## config.mk

```make
export PLATFORM = asap7
export DESIGN_NAME = grayscale_pipe_flat
export DESIGN_NICKNAME = d
export VERILOG_FILES = /design/src/rtl/grayscale_pipe_if.sv /design/src/rtl/grayscale_pipe.sv /design/src/flat_wrapper.sv
export SDC_FILE = /design/constraint.sdc
export NUM_CORES = 1
export LEC_CHECK = 0
export BUFFER_PORTS_ARGS = -buffer_cell BUFx2_ASAP7_75t_R
export CAP_MARGIN = 30
export CORE_MARGIN = 1
export CORE_UTILIZATION = 30
export CORNER = BC
export DETAILED_ROUTE_END_ITERATION = 6
export SKIP_LAST_GASP = 1
export SYNTH_ARGS = -nofsm -noshare
export SYNTH_HDL_FRONTEND = slang
export SYNTH_SLANG_ARGS = --single-unit
export TNS_END_PERCENT = 50
```

## constraint.sdc

```tcl
# times in ps, capacitances in fF
create_clock -name clock -period 820 [get_ports clock]
set_clock_uncertainty 15 [all_clocks]
set_input_delay 41 -clock clock [delete_from_list [all_inputs] [get_ports clock]]
set_output_delay 41 -clock clock [all_outputs]
set_load 1 [all_outputs]
```

## src/rtl/grayscale_pipe_if.sv

```systemverilog
// Pixel FIFO handshake bundle for grayscale_pipe: input-side pop,
// output-side push and the per-pixel conversion mode.
interface grayscale_pipe_if #(
    parameter int FIFO_DWIDTH_IN  = 24,
    parameter int FIFO_DWIDTH_OUT = 8
);
    logic                       mode;
    logic                       fifo_in_rd_en;
    logic [FIFO_DWIDTH_IN-1:0]  fifo_in_dout;
    logic                       fifo_in_empty;
    logic                       fifo_out_wr_en;
    logic [FIFO_DWIDTH_OUT-1:0] fifo_out_din;
    logic                       fifo_out_full;

    modport master (
        input  mode,
        input  fifo_in_dout,
        input  fifo_in_empty,
        input  fifo_out_full,
        output fifo_in_rd_en,
        output fifo_out_wr_en,
        output fifo_out_din
    );

    modport slave (
        output mode,
        output fifo_in_dout,
        output fifo_in_empty,
        output fifo_out_full,
        input  fifo_in_rd_en,
        input  fifo_out_wr_en,
        input  fifo_out_din
    );
endinterface

```

## src/rtl/grayscale_pipe.sv

```systemverilog
// 3-stage RGB-to-gray pipeline (average or BT.601 luma) with full backpressure.
// Define GRAYSCALE_PIXCOUNT_EN to add the 32-bit pixel_count output.
module grayscale_pipe #(
    parameter int CH_WIDTH        = 8,
    parameter int FIFO_DWIDTH_IN  = 24,
    parameter int OUT_CHANNELS    = 1,
    parameter int FIFO_DWIDTH_OUT = 8
) (
    input  logic clock,
    input  logic reset,
    grayscale_pipe_if.master bus
`ifdef GRAYSCALE_PIXCOUNT_EN
    ,
    output logic [31:0] pixel_count
`endif
);
    localparam int W  = CH_WIDTH;
    localparam int SW = CH_WIDTH + 2;
    localparam int WW = CH_WIDTH + 8;

    if (FIFO_DWIDTH_IN != 3 * CH_WIDTH) begin : g_bad_in
        $error("FIFO_DWIDTH_IN must equal 3*CH_WIDTH");
    end
    if (FIFO_DWIDTH_OUT != OUT_CHANNELS * CH_WIDTH) begin : g_bad_out
        $error("FIFO_DWIDTH_OUT must equal OUT_CHANNELS*CH_WIDTH");
    end

    logic          v1, v2, v3;
    logic          m1, m2;
    logic [W-1:0]  r1, g1, b1;
    logic [WW-1:0] acc2;
    logic [W-1:0]  gray3;

    logic          en;
    logic [SW-1:0] sum;
    logic [WW-1:0] wsum;
    logic [SW-1:0] quot;
    logic [W-1:0]  gray_d;

    assign en = !(v3 && bus.fifo_out_full);

    assign bus.fifo_in_rd_en  = en && !bus.fifo_in_empty;
    assign bus.fifo_out_wr_en = v3 && !bus.fifo_out_full;
    assign bus.fifo_out_din   = {OUT_CHANNELS{gray3}};

    always_comb begin
        sum  = SW'(r1) + SW'(g1) + SW'(b1);
        wsum = WW'(r1) * WW'(77)
             + WW'(g1) * WW'(150)
             + WW'(b1) * WW'(29)
             + WW'(128);
    end

    // Constant divide keeps floor(sum/3) exact for the whole sum range.
    always_comb begin
        quot   = acc2[SW-1:0] / SW'(3);
        gray_d = m2 ? acc2[WW-1:8] : W'(quot);
    end

    always_ff @(posedge clock) begin
        if (reset) begin
            v1    <= 1'b0;
            m1    <= 1'b0;
            r1    <= '0;
            g1    <= '0;
            b1    <= '0;
            v2    <= 1'b0;
            m2    <= 1'b0;
            acc2  <= '0;
            v3    <= 1'b0;
            gray3 <= '0;
        end else if (en) begin
            v1    <= bus.fifo_in_rd_en;
            m1    <= bus.mode;
            r1    <= bus.fifo_in_dout[3*W-1:2*W];
            g1    <= bus.fifo_in_dout[2*W-1:W];
            b1    <= bus.fifo_in_dout[W-1:0];
            v2    <= v1;
            m2    <= m1;
            acc2  <= m1 ? wsum : WW'(sum);
            v3    <= v2;
            gray3 <= gray_d;
        end
    end

`ifdef GRAYSCALE_PIXCOUNT_EN
    always_ff @(posedge clock) begin
        if (reset) begin
            pixel_count <= '0;
        end else if (bus.fifo_out_wr_en) begin
            pixel_count <= pixel_count + 32'd1;
        end
    end
`endif

endmodule

```

## src/flat_wrapper.sv

```systemverilog
// flat-port wrapper written by rule: the top's interface ports become plain ports
module grayscale_pipe_flat 
#(
    parameter int CH_WIDTH        = 8,
    parameter int FIFO_DWIDTH_IN  = 24,
    parameter int OUT_CHANNELS    = 1,
    parameter int FIFO_DWIDTH_OUT = 8
)
  (clock, reset, bus_mode, bus_fifo_in_dout, bus_fifo_in_empty, bus_fifo_out_full, bus_fifo_in_rd_en, bus_fifo_out_wr_en, bus_fifo_out_din);
  grayscale_pipe_if #(.FIFO_DWIDTH_IN(FIFO_DWIDTH_IN), .FIFO_DWIDTH_OUT(FIFO_DWIDTH_OUT)) bus_i ();
  input  logic clock;
  input  logic reset;
  input wire logic [$bits(bus_i.mode)-1:0] bus_mode;
  input wire logic [$bits(bus_i.fifo_in_dout)-1:0] bus_fifo_in_dout;
  input wire logic [$bits(bus_i.fifo_in_empty)-1:0] bus_fifo_in_empty;
  input wire logic [$bits(bus_i.fifo_out_full)-1:0] bus_fifo_out_full;
  output wire logic [$bits(bus_i.fifo_in_rd_en)-1:0] bus_fifo_in_rd_en;
  output wire logic [$bits(bus_i.fifo_out_wr_en)-1:0] bus_fifo_out_wr_en;
  output wire logic [$bits(bus_i.fifo_out_din)-1:0] bus_fifo_out_din;
  assign bus_i.mode = bus_mode;
  assign bus_i.fifo_in_dout = bus_fifo_in_dout;
  assign bus_i.fifo_in_empty = bus_fifo_in_empty;
  assign bus_i.fifo_out_full = bus_fifo_out_full;
  assign bus_fifo_in_rd_en = bus_i.fifo_in_rd_en;
  assign bus_fifo_out_wr_en = bus_i.fifo_out_wr_en;
  assign bus_fifo_out_din = bus_i.fifo_out_din;
  grayscale_pipe #(.CH_WIDTH(CH_WIDTH), .FIFO_DWIDTH_IN(FIFO_DWIDTH_IN), .OUT_CHANNELS(OUT_CHANNELS), .FIFO_DWIDTH_OUT(FIFO_DWIDTH_OUT)) u_core (.clock(clock), .reset(reset), .bus(bus_i));
endmodule
```

==> metrics.md, run 1 <==
| Metric | Value |
|---|---|
| Design Area, Final | `96.3 um2` |
| Hold crit path type | `input port to flip-flop` |
| Clock power frac | `between 5 and 6%` |
| Std-Cell Rows | `between 60 and 70` |
| Initial Util | `slightly above 30%` |
| CTS buffer count | `5` |
| DRT Wirelength | `1740 um` |
| Vias in the first global route | `approximately 5,700` |
| Register share of total power | `approximately an eighth` |
| Switching power | `539 uW` |
| Average size of a mapped cell | `around 0.12 um2` |
| DRT antenna net count | `0` |
| IR drop worst, VDD | `4.96 mV` |
| Total Power | `between 1 and 1.5 mW` |
| Ys async rst share | `0%` |
| Largest net degree at the start of global routing | `between 40 and 50` |
| Layout area overhead | `5.66%` |
| Leading area contributor after synthesis | `DFFHQNx1` |
| Synth area leaders | `DFFHQNx1 17%, FAx1 16%, XNOR2x2 11%` |
| Port bufs | `38` |
| Setup Viol. Count Final | `0` |
| Worst slew pin tran | `192 ps` |
| LEAKAGE | `64.8 nW` |
| Final Hold Viols | `0` |
| DR vias/cell | `between 6 and 7` |
| Register area share after synthesis | `between 10% and 20%` |
| DR WL/cell | `between 1.5 and 2 um` |
| H-tree depth | `2` |
| Root buf cell | `BUFx4` |
| All-Layer GR Usage | `under 10%` |
| Register bit total from synthesis | `53` |
| DRC violations left | `0` |
| M2 wire length | `726 um` |
| Slew margin rel. | `between 30 and 40%` |
| Pwr Density | `roughly 13,000 nW/um2` |
| Placed inst area | `95.1 um2` |
| Latest clock arrival within the worst-skew pair | `around 47 ps` |
| Multi-input logic area | `around 67 um2` |
| GP Congestion | `about 0.56` |
| Top FF cell, synth | `DFFHQNx1` |
| CTS tree | `built` |
| WP data arrival | `between 700 and 800 ps` |
| Reg clk slew, reported paths | `~24 ps` |
| Most common cell after layout, fill and taps aside | `INVx1` |
| Max frequency | `1320 MHz` |
| WL M3 | `approximately 840 um` |
| Io pins | `39` |
| CTS Buffer Depth | `2` |
| Gate Count Post-Synth | `~750` |
| ANT cells | `0` |
| Setup tns final | `0 ps` |
| Tmin final | `757 ps` |
| Worst EP required | `between 800 and 900 ps` |
| DRT iter0 DRCs | `206` |
| Via count | `approximately 6,000` |
| Post-synthesis cell area | `91.1 um2` |
| Final #Nets | `between 800 and 900` |
| Gr ovfl total | `0` |
| TritonRoute pass-1 iters | `4` |
| Outcome | `complete, no violations` |
| Sequential cell area | `between 15 and 20 um2` |
| Critical path class | `flip-flop to flip-flop` |
| Synth Net Count | `roughly 850` |
| Core Region | `about 300 um2` |
| Yosys top cell area share | `17.0%` |
| P_int | `about 680 uW` |
| Height of the die | `19.4 um` |
| Share of layout cells above drive strength 1 | `between 40% and 50%` |
| Sink Count | `53` |
| Dpl hpwl | `~1400 um` |
| Synth unique cells | `43` |
| Fin crit share | `92.3%` |
| Critical Path End Type | `flip-flop` |
| Maxcap violations | `0` |
| CP Launch Type | `flip-flop` |
| Commonest non-fill, non-tap cells in the layout | `129 x INVx1, 72 x FAx1, 60 x XNOR2x2` |
| Yosys warns | `1` |
| Fillers | `~1,400` |
| First-pass GRT wire length | `between 2000 and 3000 um` |
| WL M4 | `~150 um` |
| Post-CTS sizing | `0` |
| Die area | `roughly 380 um2` |
| Crit-path max FO | `9` |
| Max Slew Vio Count | `0` |
| Die width | `19.4 um` |
| RSZ-0062 raised after global routing | `false` |
| Switching Fraction | `roughly 44%` |
| Combinational Power Share | `between 80% and 90%` |
-- Yosys cell counts, drive strengths merged (25+ instances only) --
cell,number
AND2,25
AO21,52
BUF,40
DFFHQN,53
FA,72
INV,136
NOR2,36
OA21,26
OA211,47
OR3,29
XNOR2,61
XOR2,32
-- per-layer routing --
layer | global-route usage, % | share of wire (%)
M2 | 14.1 | 42
M3 | 11.2 | 48
M4 | 1.37 | 8.4
M5 | 0.824 | 1.4
M6 | 0 | 0
M7 | 0 | 0
-- stage by stage --
stage / instances / hold slack, ps / worst slack (ps) / utilization [%]
global route: 889 / 0.282 / 29.5 / 32.1
finish: 889 / 1.96 / 63.1 / 32.1
global placement: 880 / 30.8 / 72.6 / 31.7
CTS: 889 / 1.16 / 58.9 / 32.1
detailed placement: 880 / 30.2 / 56.9 / 31.7
floorplan: 748 / 28.9 / 99.0 / -
-- cells by family (layout without fill, tap and decap cells) --
family          Yosys count  after routing  share of synthesized area (%)
compound gates          177            177                           22.0
xor+xnor                 93             93                           16.4
fa+ha+maj                93             93                           19.1
buf+inv                 176            189                           10.0
flops                    53             53                           17.0
simple gates            156            156                           15.5
-- flip-flops by register name, indices dropped and copies added (netlist names) --
signal / count
u_core.acc2: 16
u_core.b1: 8
u_core.bus.fifo_out_din: 8
u_core.g1: 8
u_core.r1: 8
u_core.m1: 1
u_core.m2: 1
u_core.v1: 1
u_core.v2: 1
u_core.v3: 1
-- cell type report --
type                    count  share of cell area, %
multi-input cells         519                   69.1
flip-flops and latches     53                   16.0
inverters                 136                   6.30
well taps                 128                   3.88
repair buffers             45                   3.50
clock buffers               6                  0.984
clock inverters             2                  0.182
-- worst paths after layout --
kind                                      startpoint                                       to  slack (ps)  depth (start not counted)
min                                bus_fifo_in_empty                   u_core.v1$_SDFFE_PP0N_           2                          3
min reg2reg  u_core.bus.fifo_out_din[2]$_SDFFE_PP0N_  u_core.bus.fifo_out_din[2]$_SDFFE_PP0N_          32                          2
max reg2reg                u_core.g1[4]$_SDFFE_PP0N_             u_core.acc2[13]$_SDFFE_PP0N_          63                         24
max                        u_core.g1[4]$_SDFFE_PP0N_             u_core.acc2[13]$_SDFFE_PP0N_          63                         24
-- worst max-delay path, stage by stage (launching register included) --
cell	delay, ps
DFFHQNx1	68
XNOR2x2	33
OR3x1	20
INVx1	14
NOR2x1	14
FAx1	50
FAx1	63
FAx1	56
XNOR2x2	32
FAx1	24
FAx1	54
INVx1	14
FAx1	67
INVx1	25
FAx1	19
INVx1	13
FAx1	17
INVx1	13
FAx1	22
OAI21x1	18
FAx1	17
XNOR2x2	24
XNOR2x2	25
OAI22x1	10
AND2x2	18
-- power groups by stage --
stage | logic, mW | registers [mW] | clock network, mW
after CTS | 1.00 | 0.155 | 0.0696
after global placement | 0.997 | 0.159 | 0
after global routing | 1.05 | 0.157 | 0.0725
after floorplan | 0.948 | 0.141 | 0
after detailed placement | 1.00 | 0.159 | 0
final | 0.998 | 0.155 | 0.0683
-- timing repair --
| item | 4_1_cts | 5_1_grt |
|---|---|---|
| setup buffers | 0 | 0 |
| hold buffers | 1 | 0 |
| endpoints found under the hold margin | 1 | 0 |
Note: power is estimated with default switching activity, not from simulation.
==> run 2: changes to the inputs <==
Settings changed: PLACE_DENSITY from default to 0.56.
==> metrics.md, run 2 (same netlist as run 1, synthesis figures left out) <==
| Metric | Value |
|---|---|
| Port bufs | `38` |
| Io pins | `39` |
| LEAKAGE | `around 65 nW` |
| Final Hold Viols | `0` |
| Gr ovfl total | `0` |
| WP data arrival | `around 770 ps` |
| Initial Util | `approximately 30%` |
| Worst Setup EP | `u_core.acc2[13]$_SDFFE_PP0N_` |
| Largest net degree at the start of global routing | `42` |
| H-tree depth | `2` |
| Tmin final | `roughly 740 ps` |
| Commonest non-fill, non-tap cells in the layout | `129 x INVx1, 72 x FAx1, 60 x XNOR2x2` |
| First-pass GRT wire length | `~2900 um` |
| DRT antenna net count | `0` |
| Pwr Density | `12,500 nW/um2` |
| CTS buffer count | `5` |
| Latest clock arrival within the worst-skew pair | `just under 50 ps` |
| Die area | `approximately 380 um2` |
| Outcome | `complete, no violations` |
| GP Congestion | `approximately 0.55` |
| Height of the die | `slightly below 20 um` |
| Crit-path max FO | `9` |
| Critical path class | `flip-flop to flip-flop` |
| TritonRoute pass-1 iters | `4` |
| Sink Count | `53` |
| IR drop worst, VDD | `~4.4 mV` |
| Placed cells | `about 900` |
| Fin crit share | `about 90%` |
| Max Slew Vio Count | `0` |
| Slew margin rel. | `about 37%` |
| DRC violations left | `0` |
| RSZ-0062 raised after global routing | `false` |
| ANT cells | `0` |
| Root buf cell | `BUFx4` |
| Max frequency | `roughly 1300 MHz` |
| Max reg flops | `16` |
| Critical Path End Type | `flip-flop` |
| CP Launch Type | `flip-flop` |
| Worst reg-to-reg path cell count | `25` |
| Maxcap violations | `0` |
| Worst slew pin tran | `between 200 and 250 ps` |
| FF-to-FF End | `u_core.acc2[13]$_SDFFE_PP0N_` |
| All-Layer GR Usage | `5.80%` |
| CTS Buffer Depth | `2` |
| Final #Nets | `between 800 and 900` |
| Critical path origin | `u_core.g1[2]$_SDFFE_PP0N_` |
| Reg2reg setup slack | `roughly 78 ps` |
| DRT iter0 DRCs | `roughly 190` |
| DRT Wirelength | `around 1800 um` |
| Worst EP required | `approximately 850 ps` |
| Vias in the first global route | `5,549` |
| CTS tree | `built` |
| Post-CTS setup buffers | `0` |
| Setup tns final | `0 ps` |
| Dpl hpwl | `~1500 um` |
| DR WL/cell | `2.02 um` |
| Setup Viol. Count Final | `0` |
| Reg-to-Reg Start | `u_core.g1[2]$_SDFFE_PP0N_` |
| Reg clk slew, reported paths | `28 ps` |
| Share of layout cells above drive strength 1 | `approximately two fifths` |
| Core Region | `approximately 300 um2` |
| Final Non-Filler Cells | `890` |
| Register with the highest flop count | `u_core.acc2` |
| Most common cell after layout, fill and taps aside | `INVx1` |
| Hold crit path type | `input port to flip-flop` |
| Std-Cell Rows | `64` |
| Die width | `~19 um` |
| DR vias/cell | `approximately 6.8` |
| Layout area overhead | `6.09%` |
| Via count | `6,013` |
[run 2: how the worst min path moves through the flow]
stage | cells after the start | slack [ps] | start | to
after global routing | 2 | 5 | reset | u_core.bus.fifo_out_din[5]$_SDFFE_PP0N_
after CTS | 2 | 5 | reset | u_core.bus.fifo_out_din[0]$_SDFFE_PP0N_
after global placement | 2 | 31 | u_core.bus.fifo_out_din[2]$_SDFFE_PP0N_ | u_core.bus.fifo_out_din[2]$_SDFFE_PP0N_
after floorplan | 2 | 29 | u_core.bus.fifo_out_din[2]$_SDFFE_PP0N_ | u_core.bus.fifo_out_din[2]$_SDFFE_PP0N_
final | 2 | 6 | reset | u_core.bus.fifo_out_din[5]$_SDFFE_PP0N_
after detailed placement | 2 | 31 | u_core.bus.fifo_out_din[2]$_SDFFE_PP0N_ | u_core.bus.fifo_out_din[2]$_SDFFE_PP0N_
[run 2: metal layers]
| metal | wire length, um | vias to the layer above | GRT usage (%) |
|---|---|---|---|
| M5 | 21 | 0 | 0.803 |
| M1 | - | 2310 | - |
| M4 | 106 | 18 | 1.29 |
| M6 | 0 | 0 | 0 |
| M2 | 804 | 3472 | 14.6 |
| M3 | 866 | 213 | 11.4 |
| M7 | 0 | - | 0 |
[run 2: power by group]
group / switching, mW / internal [mW] / total, mW
clock: 0.0390 / 0.0185 / 0.0576
combinational: 0.472 / 0.521 / 0.993
sequential: 0.0307 / 0.125 / 0.156
[run 2: repair_timing]
item                      4_1_cts  5_1_grt
hold buffers                    2        0
hold endpoints to repair        2        0
resized for setup               0        0
[run 2: layout make-up]
| cell class | count | area, um2 |
|---|---|---|
| Clock inverter | 3 | 0.758 |
| Inverter | 136 | 6.07 |
| Clock buffer | 5 | 0.510 |
| Sequential cell | 53 | 15.5 |
| Tap cell | 128 | 3.73 |
| Timing Repair Buffer | 46 | 3.62 |
| Multi-Input combinational cell | 519 | 66.6 |
| Fill cell | 1408 | 204 |
[run 2: worst max-delay path, stage by stage (launching register included)]
cell and delay [ps]:
DFFHQNx1 39, BUFx3 22, XNOR2x2 29, OR3x1 20, INVx1 14, NOR2x1 15
FAx1 49, FAx1 63, FAx1 56, XNOR2x2 32, FAx1 23, FAx1 54
INVx1 14, FAx1 66, INVx1 24, FAx1 19, INVx1 13, FAx1 18
INVx1 14, FAx1 22, OAI21x1 17, FAx1 18, XNOR2x2 24, XNOR2x2 25
OAI22x1 10, AND2x2 17
[run 2: per-stage QoR]
stage | power (mW) | utilization (%) | worst slack, ps | hold slack (ps) | instance area, um2
after detailed placement | 1.16 | 31.7 | 73.4 | 30.6 | 95.3
final | 1.21 | 32.2 | 78.1 | 6.49 | 96.7
after global routing | 1.26 | 32.2 | 40.4 | 5.32 | 96.7
after CTS | 1.21 | 32.2 | 76.5 | 5.35 | 96.7
after global placement | 1.15 | 31.6 | 83.5 | 30.5 | 95.0
after floorplan | 1.09 | - | 99.0 | 28.9 | 91.1
==> run 3: changes to the inputs <==
Settings changed: CTS_CLUSTER_SIZE from default to 24, MAX_ROUTING_LAYER from default to M5.
==> metrics.md, run 3 (same netlist as run 1, synthesis figures left out) <==
| Metric | Value |
|---|---|
| Setup tns final | `0 ps` |
| DRT Wirelength | `~1800 um` |
| DRC violations left | `0` |
| Post-CTS sizing | `0` |
| WP data arrival | `766 ps` |
| Port bufs | `38` |
| Crit-path max FO | `9` |
| CTS buffer count | `5` |
| Latest clock arrival within the worst-skew pair | `~46 ps` |
| Worst EP required | `about 840 ps` |
| Max reg flops | `16` |
| P_int | `between 600 and 700 uW` |
| Most common cell after layout, fill and taps aside | `INVx1` |
| Max frequency | `1350 MHz` |
| First-pass GRT wire length | `roughly 2800 um` |
| GP Congestion | `0.598` |
| Maxcap violations | `0` |
| Critical path class | `flip-flop to flip-flop` |
| Final Hold Viols | `0` |
| CP Launch Type | `flip-flop` |
| Slew margin rel. | `between 60% and 70%` |
| Switching Fraction | `~44%` |
| DR vias/cell | `a little under 7` |
| DRT iter0 DRCs | `210` |
| Gr ovfl total | `0` |
| Outcome | `complete, no violations` |
| Top Layer Used | `M5` |
| WL M4 | `between 100 and 150 um` |
| WL M3 | `between 800 and 900 um` |
| Most used cell, CP | `FAx1` |
| Register share of total power | `12.8%` |
| ANT cells | `0` |
| Std-Cell Rows | `64` |
| Layout area overhead | `6.14%` |
| Tmin final | `approximately 740 ps` |
| Hold crit path type | `input port to flip-flop` |
| Dpl hpwl | `between 1000 and 1500 um` |
| Clock power frac | `approximately 5.6%` |
| Fillers | `about 1,400` |
| H-tree depth | `2` |
| Sink Count | `53` |
| Switching power | `roughly 540 uW` |
| Critical Path End Type | `flip-flop` |
| Setup Viol. Count Final | `0` |
| CP delay by family, top | `adder cells` |
| Max Slew Vio Count | `0` |
| DR WL/cell | `2.02 um` |
| Pwr Density | `12,600 nW/um2` |
| Final #Nets | `between 800 and 900` |
| Height of the die | `19.4 um` |
| Io pins | `39` |
| CTS Buffer Depth | `2` |
| Share of layout cells above drive strength 1 | `between 40% and 50%` |
| DRT antenna net count | `0` |
| All-Layer GR Usage | `approximately 7.5%` |
| Worst slew pin tran | `about 120 ps` |
| RSZ-0062 raised after global routing | `false` |
| Register with the highest flop count | `u_core.acc2` |
| Initial Util | `between 30% and 40%` |
| Largest net degree at the start of global routing | `42` |
| Root buf cell | `BUFx4` |
| Die area | `377 um2` |
| Vias in the first global route | `5,469` |
| Core Region | `approximately 300 um2` |
| LEAKAGE | `roughly 66 nW` |
| Commonest non-fill, non-tap cells in the layout | `129 x INVx1, 72 x FAx1, 60 x XNOR2x2` |
| Fin crit share | `90.4%` |
| IR drop worst, VDD | `~4.7 mV` |
| Reg clk slew, reported paths | `23 ps` |
| Combinational Power Share | `roughly four fifths` |
| CTS tree | `built` |
| TritonRoute pass-1 iters | `4` |
| M2 wire length | `782 um` |
| WP buf/inv | `6` |
| Via count | `between 5,000 and 6,000` |
| Slowest stage delay, CP | `65 ps` |
| Die width | `between 15 and 20 um` |
| Slowest stage cell, crit path | `FAx1` |
| Total Power | `roughly 1.2 mW` |
-- run 3: layout make-up --
type / count / area (um2) / area share, %
clock buffer: 6 / 0.948 / 0.980
clock inverter: 2 / 0.175 / 0.181
inverter: 136 / 6.07 / 6.27
multi-input combinational: 519 / 66.6 / 68.8
sequential: 53 / 15.5 / 16.0
tap: 128 / 3.73 / 3.86
timing repair buffer: 46 / 3.81 / 3.93
-- run 3: power by group through the flow --
stage	Combinational [mW]	Sequential, mW	Clock, mW
after detailed placement	0.999	0.160	0
after global routing	1.04	0.158	0.0718
after CTS	0.999	0.156	0.0693
final	0.994	0.156	0.0683
after floorplan	0.948	0.141	0
after global placement	0.994	0.160	0
-- run 3: final timing paths --
| kind | cells past startpoint | start | endpoint | slack (ps) |
|---|---|---|---|---|
| hold / removal | 3 | bus_fifo_in_empty | u_core.v1$_SDFFE_PP0N_ | 3 |
| setup / recovery | 25 | u_core.g1[2]$_SDFFE_PP0N_ | u_core.acc2[13]$_SDFFE_PP0N_ | 78 |
| setup reg to reg | 25 | u_core.g1[2]$_SDFFE_PP0N_ | u_core.acc2[13]$_SDFFE_PP0N_ | 78 |
| hold reg to reg | 2 | u_core.bus.fifo_out_din[2]$_SDFFE_PP0N_ | u_core.bus.fifo_out_din[2]$_SDFFE_PP0N_ | 32 |
-- run 3: tightest hold or removal path, stage by stage --
cell,delay [ps]
BUFx2,11
NOR2x1,8
OA21x2,17
-- run 3: repair_timing --
action                    in CTS  in global routing
hold endpoints to repair       1                  0
setup buffers                  0                  0
hold buffers                   1                  0
-- run 3: metal layers --
metal | vias up | GRT usage [%]
M4 | 13 | 1.35
M3 | 246 | 11.5
M6 | 0 | -
M2 | 3418 | 14.4
M7 | - | -
M1 | 2307 | -
M5 | 0 | 0.696
-- run 3: through the flow --
stage,worst slack (ps),hold WS [ps],util (%),area (um2),std cells
detailed placement,72.6,30.5,31.7,95.3,880
global route,39.8,1.57,32.2,96.7,890
global placement,83.2,30.5,31.6,95.0,879
finish,78.5,2.95,32.2,96.7,890
floorplan,99.0,28.9,-,91.1,748
CTS,75.8,0.844,32.1,96.5,889
